[src/rtl/snn_pkg.sv]
// Shared definitions for the spiking layer.
//   snn_state_t : layer control states
//   SAT_GUARD   : extra headroom bits used when forming the membrane update
//                 before it is clamped back to the membrane width
package snn_pkg;

    typedef enum logic [1:0] {
        IDLE = 2'd0,
        RUN  = 2'd1,
        DONE = 2'd2
    } snn_state_t;

    localparam int unsigned SAT_GUARD = 2;

endpackage

[src/rtl/snn_lif.sv]
// One leaky integrate-and-fire neuron with binary (+1/-1) synapses.
// Ports:
//   clk, rst_n   : clock, asynchronous active-low reset
//   clear_i      : zero membrane and spike count (new inference)
//   accept_i     : a timestep is being consumed this cycle
//   spike_in_i   : input spikes of the current timestep
//   w_i          : synapse signs, 1 = +1, 0 = -1
//   thr_i        : signed firing threshold
//   fire_o       : neuron fires if this timestep is accepted (combinational)
//   cnt_o        : saturating spike total
module snn_lif
    import snn_pkg::*;
#(
    parameter int unsigned N_IN       = 4,
    parameter int unsigned VMEM_WIDTH = 8,
    parameter int unsigned CNT_WIDTH  = 5,
    parameter int unsigned LEAK_SHIFT = 2
) (
    input  logic                         clk,
    input  logic                         rst_n,
    input  logic                         clear_i,
    input  logic                         accept_i,
    input  logic [N_IN-1:0]              spike_in_i,
    input  logic [N_IN-1:0]              w_i,
    input  logic signed [VMEM_WIDTH-1:0] thr_i,
    output logic                         fire_o,
    output logic [CNT_WIDTH-1:0]         cnt_o
);

    localparam int unsigned EW = VMEM_WIDTH + SAT_GUARD;
    localparam logic signed [EW-1:0] ONE  = {{(EW-1){1'b0}}, 1'b1};
    localparam logic signed [EW-1:0] VMAX = {{(SAT_GUARD+1){1'b0}}, {(VMEM_WIDTH-1){1'b1}}};
    localparam logic signed [EW-1:0] VMIN = {{(SAT_GUARD+1){1'b1}}, {(VMEM_WIDTH-1){1'b0}}};

    logic signed [VMEM_WIDTH-1:0] v_q, v_next;
    logic [CNT_WIDTH-1:0]         cnt_q;
    logic signed [EW-1:0]         v_ext, syn, sum;

    always_comb begin
        syn = '0;
        for (int unsigned i = 0; i < N_IN; i++) begin
            if (spike_in_i[i]) begin
                syn = w_i[i] ? (syn + ONE) : (syn - ONE);
            end
        end
        v_ext = {{SAT_GUARD{v_q[VMEM_WIDTH-1]}}, v_q};
        sum   = v_ext - (v_ext >>> LEAK_SHIFT) + syn;
        if (sum > VMAX) begin
            v_next = VMAX[VMEM_WIDTH-1:0];
        end else if (sum < VMIN) begin
            v_next = VMIN[VMEM_WIDTH-1:0];
        end else begin
            v_next = sum[VMEM_WIDTH-1:0];
        end
        fire_o = (v_next >= thr_i);
    end

    always_ff @(posedge clk or negedge rst_n) begin
        if (!rst_n) begin
            v_q   <= '0;
            cnt_q <= '0;
        end else if (clear_i) begin
            v_q   <= '0;
            cnt_q <= '0;
        end else if (accept_i) begin
            v_q <= fire_o ? '0 : v_next;
            if (fire_o && (cnt_q != '1)) begin
                cnt_q <= cnt_q + 1'b1;
            end
        end
    end

    assign cnt_o = cnt_q;

endmodule

[src/rtl/snn_layer.sv]
// Fully connected layer of N_OUT LIF neurons driven by N_IN spike channels
// over T_STEPS timesteps per inference.
// Ports:
//   CLK, nRST          : clock, asynchronous active-low reset
//   start              : begin an inference (honoured only when idle)
//   spike_in, in_valid : one timestep of input spikes; in_ready = accepted
//   weights            : binary synapses, bit [o*N_IN+i]
//   threshold          : signed firing threshold, latched at start
//   spike_out/out_valid: registered per-timestep output spikes
//   spike_count        : per-neuron saturating spike totals
//   busy, finish       : running flag, end-of-inference pulse
module snn_layer
    import snn_pkg::*;
#(
    parameter int unsigned N_IN       = 4,
    parameter int unsigned N_OUT      = 4,
    parameter int unsigned T_STEPS    = 16,
    parameter int unsigned VMEM_WIDTH = 8,
    parameter int unsigned CNT_WIDTH  = 5,
    parameter int unsigned LEAK_SHIFT = 2
) (
    input  logic                       CLK,
    input  logic                       nRST,
    input  logic                       start,
    input  logic [N_IN-1:0]            spike_in,
    input  logic                       in_valid,
    output logic                       in_ready,
    input  logic [N_OUT*N_IN-1:0]      weights,
    input  logic [VMEM_WIDTH-1:0]      threshold,
    output logic [N_OUT-1:0]           spike_out,
    output logic                       out_valid,
    output logic [N_OUT*CNT_WIDTH-1:0] spike_count,
    output logic                       busy,
    output logic                       finish
);

    localparam int unsigned TW = (T_STEPS > 1) ? $clog2(T_STEPS) : 1;

    snn_state_t                   state_q;
    logic [TW-1:0]                tstep_q;
    logic signed [VMEM_WIDTH-1:0] thr_q;
    logic [N_OUT-1:0]             spike_out_q;
    logic                         out_valid_q;
    logic                         finish_q;
    logic [N_OUT-1:0]             fire;
    logic                         accept;
    logic                         clear;
    logic                         last_step;

    assign accept    = in_valid && (state_q == RUN);
    assign clear     = start && (state_q == IDLE);
    assign last_step = (tstep_q == TW'(T_STEPS - 1));

    genvar o;
    generate
        for (o = 0; o < N_OUT; o++) begin : g_neuron
            snn_lif #(
                .N_IN      (N_IN),
                .VMEM_WIDTH(VMEM_WIDTH),
                .CNT_WIDTH (CNT_WIDTH),
                .LEAK_SHIFT(LEAK_SHIFT)
            ) u_lif (
                .clk       (CLK),
                .rst_n     (nRST),
                .clear_i   (clear),
                .accept_i  (accept),
                .spike_in_i(spike_in),
                .w_i       (weights[o*N_IN +: N_IN]),
                .thr_i     (thr_q),
                .fire_o    (fire[o]),
                .cnt_o     (spike_count[o*CNT_WIDTH +: CNT_WIDTH])
            );
        end
    endgenerate

    // finish is raised on the edge that accepts the last step, so it is
    // high during DONE together with the final out_valid.
    always_ff @(posedge CLK or negedge nRST) begin
        if (!nRST) begin
            state_q     <= IDLE;
            tstep_q     <= '0;
            thr_q       <= '0;
            spike_out_q <= '0;
            out_valid_q <= 1'b0;
            finish_q    <= 1'b0;
        end else begin
            out_valid_q <= accept;
            finish_q    <= 1'b0;
            if (accept) begin
                spike_out_q <= fire;
            end
            case (state_q)
                IDLE: begin
                    if (start) begin
                        state_q <= RUN;
                        tstep_q <= '0;
                        thr_q   <= threshold;
                    end
                end
                RUN: begin
                    if (in_valid) begin
                        if (last_step) begin
                            state_q  <= DONE;
                            finish_q <= 1'b1;
                            tstep_q  <= '0;
                        end else begin
                            tstep_q <= tstep_q + 1'b1;
                        end
                    end
                end
                DONE:    state_q <= IDLE;
                default: state_q <= IDLE;
            endcase
        end
    end

    assign in_ready  = (state_q == RUN);
    assign busy      = (state_q == RUN);
    assign spike_out = spike_out_q;
    assign out_valid = out_valid_q;
    assign finish    = finish_q;

endmodule

[config.mk]
export PLATFORM = asap7
export DESIGN_NAME = snn_layer
export DESIGN_NICKNAME = d
export VERILOG_FILES = /design/src/rtl/snn_pkg.sv /design/src/rtl/snn_lif.sv /design/src/rtl/snn_layer.sv
export SDC_FILE = /design/constraint.sdc
export NUM_CORES = 1
export LEC_CHECK = 0
export BUFFER_PORTS_ARGS = -buffer_cell BUFx2_ASAP7_75t_R
export CAP_MARGIN = 20
export CORE_AREA = 1 1 17.1 13.3
export CORNER = BC
export CTS_CLUSTER_DIAMETER = 8
export DETAILED_ROUTE_END_ITERATION = 8
export DIE_AREA = 0 0 18.1 14.3
export PLACE_DENSITY_LB_ADDON = 0.12
export SLEW_MARGIN = 5
export SYNTH_ARGS = -nofsm -noshare
export SYNTH_HDL_FRONTEND = slang
export SYNTH_HIERARCHICAL = 1
export SYNTH_MINIMUM_KEEP_SIZE = 0
export SYNTH_SLANG_ARGS = --single-unit
[constraint.sdc]
# times in ps, capacitances in fF
create_clock -name CLK -period 2140 [get_ports CLK]
set_clock_uncertainty 15 [all_clocks]
set_input_delay 428 -clock CLK [delete_from_list [all_inputs] [get_ports CLK]]
set_output_delay 428 -clock CLK [all_outputs]
set_load 5 [all_outputs]
==> impl_metrics.yaml, run 1 <==
clock_network:
  clk_latency_ps: 48
  root_buffer: "BUFx4"
  clkTransAtPathRegs_ps: 17
  cts_sinks: 72
  htreeDepth: 3
  ctsLongestPathBuffers: 2
  cts_resized: 0
  cts_tree: "built"
  numCtsBuffers: 9
  cts_hold_buf: 0
  post-cts-setup-buffer-count: 0
layout:
  multiInputGateArea_um2: 60.3
  syn2layout_area_growth_pct: 10.9
  drive_gt1_share_pct: 34.4
  n_antenna_cell: 0
  fin_nets: 901
  regArea_um2: 27.3
  num-fill-cells: 1007
die:
  core_um2: 195
  rows: 45
  ios: 60
  dieArea_um2: 259
  initial_core_util_pct: 48.8
  die_h_um: 14.3
  die_w_um: 18.1
placement:
  gp_congestion: 0.567
  post-dp-hpwl_um: 1380
  io_buffers: 59
setup_path:
  reg2reg_from: "g_neuron[3].u_lif/v_q[2]$_DFFE_PN0P_"
  r2r_slack_ps: 1638
  cp.arrival_ps: 1072
  r2r_cells: 16
  critical_path_class: "primary input to register"
  cp.required_ps: 2165
  critPathCaptureType: "register"
  rr_endpoint: "g_neuron[3].u_lif/v_q[5]$_DFFE_PN0P_"
  timing.critical_path.from_type: "primary input"
  crit_fanout: 16
synthesis:
  synth_area_leaders: "DFFASRHQNx1, FAx1, XNOR2x2, INVx1, MAJx2"
  yosysWarnings: 36
  synth_top_area_cell: "DFFASRHQNx1"
  netlist_area_um2: 95.0
  yosysTopAreaCellShare_pct: 28.7
  ys.flop_type: "DFFASRHQNx1"
  syn_inst: 700
  synth_common_cells: "INVx1, DFFASRHQNx1, FAx1, MAJx2, XNOR2x2"
  syn_area_per_cell_um2: 0.136
  ys_types: 44
  synth.most_common_cell: "INVx1"
  synth-seq-cells: 72
  ys_async_sr_fraction_pct: 100
  ys_seq_area_share_pct: 28.7
sta:
  report.final.setup_viol: 0
  worst_slew_pin_slew_ps: 174
  slew_violations: 0
  setup_tns_ps: 0
  hold_viol: 0
  fmax_mhz: 955
  period_needed_ps: 1047
  rsz0062_at_grt: "no"
  slew_headroom_pct: 45.7
  period_share_pct: 48.9
status:
  run_status: "finished clean"
grt:
  grt_pass1_vias: 6222
  grt_first_pass_wirelength_um: 2910
  grt_max_degree: 64
  overflow: 0
  track_usage_pct: 8.46
hold_path:
  min_path_cells: 1
  min_to: "g_neuron[0].u_lif/cnt_o[4]$_DFFE_PN0P_"
  hp-start: "g_neuron[0].u_lif/cnt_o[4]$_DFFE_PN0P_"
  hold_class: "register to register"
drt:
  routed-wl-m3_um: 901
  detail_route.vias_per_cell: 7.13
  dr_wl_m4_um: 131
  ant_nets: 0
  drt_iter0_drc: 162
  wl_m2_um: 675
  firstDrtPassIters: 4
  wl_um: 1760
  vias: 6552
  drc: 0
  wl_per_cell_um: 1.92
flow_run:
  drv_cap: 0
-- per-stage QoR --
step                hold WS [ps]  instance area (um^2)  cells  util (%)  setup WS, ps
floorplan                   24.1                  97.9    767         -          1140
global placement            25.8                   104    904      53.2          1052
detailed placement          26.1                   104    904      53.2          1045
CTS                         26.8                   105    919      54.1          1094
global route                28.4                   105    919      54.1          1065
finish                      27.0                   105    919      54.1          1093
-- cell usage in the layout (no fill, tap or decap), drive strengths merged, types with 9 or more instances in the layout --
cell / n
MAJ: 38
AOI21: 15
OA21: 21
AO32: 12
OAI21: 24
NOR2: 37
FA: 44
OA211: 20
OR3: 19
OR2: 24
XOR2: 15
OAI22: 26
DFFASRHQN: 72
BUF: 73
XNOR2: 49
NAND2: 32
INV: 131
AND3: 9
AO21: 32
AND2: 26
TIEHI: 72
-- registers in the layout, summed over array words and instances, names as in the netlist --
| name | cells |
|---|---|
| spike_out | 4 |
| out_valid | 1 |
| thr_q | 8 |
| tstep_q | 4 |
| state_q | 2 |
| g_neuron.u_lif/cnt_o | 20 |
| g_neuron.u_lif/v_q | 32 |
| finish | 1 |
-- area by class of cell --
type / count / area share [%]
Multi-Input combinational cell: 481 / 57.3
Sequential cell: 72 / 25.9
Inverter: 129 / 5.54
Timing Repair Buffer: 60 / 4.17
Tie cell: 72 / 2.99
Tap cell: 90 / 2.49
Clock buffer: 13 / 1.49
Clock inverter: 2 / 0.138
-- worst max-delay path: stages --
cell and delay, ps:
BUFx2 32, NAND2x1 21, XNOR2x2 26, OA22x2 23, FAx1 35, NOR2x1 16, AOI21x1 18, FAx1 18
INVx1 13, FAx1 16, NAND2x1 12, OA21x2 23, AND2x4 21, FAx1 81, FAx1 85, MAJx2 33
OA211x2 29, AOI21x1 11, MAJx2 18, OA222x2 28, OR3x1 41, OA21x2 27, OAI22x1 9
-- metal layers --
| layer | global-route usage (%) | part of all wire [%] | vias up |
|---|---|---|---|
| M1 | - | - | 2403 |
| M2 | 19.9 | 38 | 3789 |
| M3 | 17.0 | 51 | 302 |
| M4 | 2.10 | 7.4 | 58 |
| M5 | 2.25 | 3.1 | 0 |
| M6 | 0 | 0 | 0 |
| M7 | 0 | 0 | - |
-- cell families after synthesis --
kind of cell / share of synthesized area (%)
xor gates and xnor gates: 11.0
adders and majority gates: 14.7
DFF: 28.7
AOI/OAI and AO/OA: 22.0
and+or+nand+nor: 15.8
other: 0.230
buffers and inverters: 7.54
-- worst max path at each step --
stage                           start                                    to  cells past startpoint
after floorplan           spike_in[0]              spike_out[3]$_DFFE_PN0P_                     24
after global routing      spike_in[0]  g_neuron[3].u_lif/v_q[2]$_DFFE_PN0P_                     23
after global placement    spike_in[0]  g_neuron[3].u_lif/v_q[2]$_DFFE_PN0P_                     23
final                     spike_in[0]  g_neuron[2].u_lif/v_q[0]$_DFFE_PN0P_                     23
after CTS                 spike_in[0]  g_neuron[3].u_lif/v_q[2]$_DFFE_PN0P_                     23
after detailed placement  spike_in[0]  g_neuron[3].u_lif/v_q[5]$_DFFE_PN0P_                     23
Power of run 1 is left out: the tool's default activity adds up to more than one toggle a clock period on the data nets, which glitch-free logic cannot reach.
==> inputs of run 2 (changes only) <==
Clock period 2140 ps to 990 ps, I/O delays scaled along.
==> impl_metrics.yaml, run 2 (synthesis results as in run 1) <==
status:
  run_status: "finished clean"
clock_network:
  ctsLongestPathBuffers: 2
  cts_resized: 0
  cts_sinks: 72
  cts_hold_buf: 0
  clk_latency_ps: 49
  numCtsBuffers: 9
  clkTransAtPathRegs_ps: 19
  root_buffer: "BUFx4"
  htreeDepth: 3
  post-cts-setup-buffer-count: 0
  cts_tree: "built"
layout:
  regArea_um2: 27.3
  syn2layout_area_growth_pct: 10.9
  num-fill-cells: 1043
  final_cell_mix: "INVx1, DFFASRHQNx1, TIEHIx1, BUFx2, FAx1"
  fin_nets: 901
  multiInputGateArea_um2: 60.3
  final_common_cell: "INVx1"
  top_register: "g_neuron.u_lif/v_q"
  drive_gt1_share_pct: 34.5
  n_antenna_cell: 0
  largest_register_ff_count: 32
die:
  initial_core_util_pct: 48.8
  ios: 60
  core_um2: 195
  dieArea_um2: 259
  die_w_um: 18.1
  die_h_um: 14.3
  rows: 45
drt:
  drt_iter0_drc: 174
  routed-wl-m3_um: 884
  vias: 6565
  ant_nets: 0
  wl_um: 1750
  wl_per_cell_um: 1.90
  wl_m2_um: 678
  dr_wl_m4_um: 135
  drc: 0
  firstDrtPassIters: 4
  detail_route.vias_per_cell: 7.14
sta:
  slew_violations: 0
  hold_viol: 0
  rsz0062_at_grt: "no"
  period_needed_ps: 820
  setup_tns_ps: 0
  slew_headroom_pct: 48.9
  report.final.setup_viol: 0
  worst_slew_pin_slew_ps: 163
  fmax_mhz: 1220
  period_share_pct: 82.9
grt:
  grt_pass1_vias: 6273
  overflow: 0
  track_usage_pct: 8.46
  grt_max_degree: 64
  grt_first_pass_wirelength_um: 2910
hold_path:
  hold_class: "register to register"
  hp-start: "g_neuron[2].u_lif/cnt_o[4]$_DFFE_PN0P_"
setup_path:
  slowest_delay_ps: 84
  cp.required_ps: 1016
  timing.critical_path.from_type: "primary input"
  cp.arrival_ps: 846
  worst_path_max_delay_cell: "FAx1"
  cp_common_cell: "FAx1"
  reg2reg_from: "g_neuron[3].u_lif/v_q[2]$_DFFE_PN0P_"
  critPathCaptureType: "register"
  crit_fanout: 16
  path_cells: "BUFx2, NAND2x1, XNOR2x2, OA22x2, FAx1, NOR2x1, AOI21x1, FAx1, INVx1, FAx1, NOR2x1, AO31x2, FAx1, FAx1, MAJx2, OA211x2, AO22x1, MAJx2, OA21x2, OA22x2, MAJx2, NAND2x1, OAI22x1"
  crit_path_start: "spike_in[0]"
  critical_path_class: "primary input to register"
placement:
  gp_congestion: 0.567
  io_buffers: 59
  post-dp-hpwl_um: 1370
flow_run:
  drv_cap: 0
==> run 2: changes by cell type in the layout (fill, tap and decap cells not counted), sizes merged <==
| cell | delta |
|---|---|
| BUF | -2 |
| INV | +3 |
==> run 2: path summary, 6_finish.rpt <==
path	endpoint	slack [ps]	cells past startpoint
max	g_neuron[3].u_lif/v_q[2]$_DFFE_PN0P_	170	23
min	g_neuron[2].u_lif/cnt_o[4]$_DFFE_PN0P_	27	1
max reg2reg	g_neuron[3].u_lif/v_q[3]$_DFFE_PN0P_	484	16
min reg2reg	g_neuron[2].u_lif/cnt_o[4]$_DFFE_PN0P_	27	1
max in group asynchronous	g_neuron[0].u_lif/v_q[4]$_DFFE_PN0P_	738	2
min in group asynchronous	g_neuron[3].u_lif/cnt_o[3]$_DFFE_PN0P_	131	1
==> run 2: metrics by stage <==
step                hold WS [ps]  utilization (%)  cell area, um^2  instances  setup slack (ps)
global route                28.4             54.1              105        920               150
floorplan                   24.1                -             97.9        767               220
global placement            25.8             53.2              104        904               132
finish                      26.9             54.1              105        920               170
detailed placement          26.1             53.2              104        904               126
CTS                         26.8             54.1              105        920               176
==> run 2: per-layer routing <==
layer	up-vias	track usage, %	share of wire [%]
M3	322	16.8	50
M6	0	0	0
M5	0	2.35	3.1
M1	2403	-	-
M4	56	2.19	7.7
M7	-	0	0
M2	3784	19.9	39
==> run 2: layout make-up <==
class | count | area share [%]
timing repair buffer | 60 | 4.16
clock buffer | 11 | 1.26
multi-input combinational | 481 | 57.2
inverter | 129 | 5.53
tie | 72 | 2.99
sequential | 72 | 25.9
clock inverter | 5 | 0.429
tap | 90 | 2.49
==> run 2: critical path: cells and delay by family <==
kind,cells,cell delay [ps]
AOI/OAI and AO/OA,8,170
xor gates and xnor gates,1,26
adders and majority gates,8,314
buffers and inverters,2,45
and+or+nand+nor,4,83
Power of run 2 is left out for the same reason.
==> inputs of run 3 (changes only) <==
Clock period 990 ps to 660 ps, I/O delays scaled along.
==> impl_metrics.yaml, run 3 (synthesis results as in run 1) <==
die:
  dieArea_um2: 259
  die_w_um: 18.1
  initial_core_util_pct: 48.8
  core_um2: 195
  die_h_um: 14.3
  ios: 60
  rows: 45
setup_path:
  crit_fanout: 7
  critical_path_class: "primary input to register"
  critPathCaptureType: "register"
  r2r_cells: 17
  cp.required_ps: 677
  cp.arrival_ps: 683
  timing.critical_path.from_type: "primary input"
status:
  failed_checks: "negative setup slack"
  run_status: "finished with violations"
layout:
  top_register: "g_neuron.u_lif/v_q"
  fin_nets: 1019
  final_common_cell: "INVx1"
  n_antenna_cell: 0
  final_cell_mix: "INVx1, BUFx3, DFFASRHQNx1, TIEHIx1, BUFx2"
  largest_register_ff_count: 32
  drive_gt1_share_pct: 43.5
  syn2layout_area_growth_pct: 23.7
grt:
  overflow: 0
  grt_pass1_vias: 6824
  grt_first_pass_wirelength_um: 3180
  grt_max_degree: 73
  track_usage_pct: 9.17
clock_network:
  root_buffer: "BUFx4"
  clk_latency_ps: 49
  ctsLongestPathBuffers: 2
  cts_tree: "built"
  numCtsBuffers: 9
  clkTransAtPathRegs_ps: 16
  htreeDepth: 3
  cts_sinks: 72
sta:
  rsz0062_at_grt: "yes"
  fmax_mhz: 1500
  period_share_pct: 101
  period_needed_ps: 666
  hold_viol: 0
  worst_slew_pin_slew_ps: 133
  slew_violations: 0
  slew_headroom_pct: 58.6
  setup_tns_ps: -42.6
  setup_ws_ps: -5.84
  report.final.setup_viol: 18
drt:
  firstDrtPassIters: 4
  vias: 7135
  wl_per_cell_um: 1.83
  routed-wl-m3_um: 994
  wl_m2_um: 694
  wl_um: 1900
  ant_nets: 0
  drt_iter0_drc: 136
  dr_wl_m4_um: 164
  drc: 0
  detail_route.vias_per_cell: 6.87
placement:
  gp_congestion: 0.565
  post-dp-hpwl_um: 1500
  io_buffers: 59
flow_run:
  drv_cap: 0
hold_path:
  min_path_cells: 1
  hold_class: "register to register"
==> run 3: changes by cell type in the layout (fill, tap and decap cells not counted), moves of 2 or more <==
cell	change
BUFx6f	+8
BUFx3	+103
INVx5	-3
INVx1	-2
NOR2x1	+2
NAND2x2	+5
INVx2	+2
INVx4	+2
BUFx12f	+2
BUFx16f	+2
NAND2x1	-5
==> run 3: area by class of cell <==
type                       count  area [um^2]
fill                        1023         77.4
sequential                    72         27.3
multi-input combinational    485         61.1
inverter                     129         5.86
tie                           72         3.15
clock buffer                  12         1.40
clock inverter                 4        0.321
timing repair buffer         174         15.7
tap                           90         2.62
==> run 3: per-stage QoR <==
stage                     worst slack [ps]  area [um^2]  utilization, %  hold slack, ps  std cells
after floorplan                      -34.4         98.2               -            24.1        767
after global placement               -63.1          113            57.8            25.4        998
after detailed placement             -79.4          113            57.8            25.7        998
after CTS                            -6.74          116            59.4            25.8       1025
after global routing                 -25.4          117            60.3            27.4       1038
final                                -5.84          117            60.3            25.9       1038
==> run 3: final timing paths <==
path / start / to / slack, ps
max: spike_in[0] / g_neuron[2].u_lif/v_q[0]$_DFFE_PN0P_ / -6
min: tstep_q[2]$_DFFE_PN0P_ / tstep_q[2]$_DFFE_PN0P_ / 26
max reg2reg: g_neuron[3].u_lif/v_q[2]$_DFFE_PN0P_ / g_neuron[3].u_lif/cnt_o[4]$_DFFE_PN0P_ / 194
min reg2reg: tstep_q[2]$_DFFE_PN0P_ / tstep_q[2]$_DFFE_PN0P_ / 26
max in group asynchronous: nRST / g_neuron[2].u_lif/cnt_o[2]$_DFFE_PN0P_ / 471
min in group asynchronous: nRST / g_neuron[3].u_lif/v_q[4]$_DFFE_PN0P_ / 76
==> run 3: layer usage <==
| layer | up-vias | GRT usage, % | part of all wire [%] |
|---|---|---|---|
| M1 | 2643 | - | - |
| M2 | 4057 | 21.4 | 37 |
| M3 | 381 | 19.0 | 52 |
| M4 | 54 | 2.18 | 8.6 |
| M5 | 0 | 1.87 | 2.4 |
| M6 | 0 | 0 | 0 |
| M7 | - | 0 | 0 |
==> run 3: what timing repair did <==
action	4_1_cts	5_1_grt
setup buffers	9	9
setup endpoints to repair	45	54
hold buffers	0	0
hold endpoints to repair	0	0
gates resized for setup	13	3
cloned	2	2
pin swaps	52	42
==> run 3: critical path: stages <==
cell     delay [ps]
BUFx12f          11
BUFx12f          14
NAND2x2           9
XNOR2x2          25
OA22x2           22
FAx1             36
NOR2x1           13
AOI21x1          12
FAx1             18
INVx1            14
FAx1             33
AO21x2           22
FAx1             49
FAx1             25
INVx1            18
FAx1             26
INVx1            10
MAJx2            21
MAJx2            20
XNOR2x2          21
XNOR2x2          24
NOR2x1           10
MAJx2            29
OR3x2            31
OA21x2           21
OAI22x1          10
Power of run 3 is left out for the same reason.
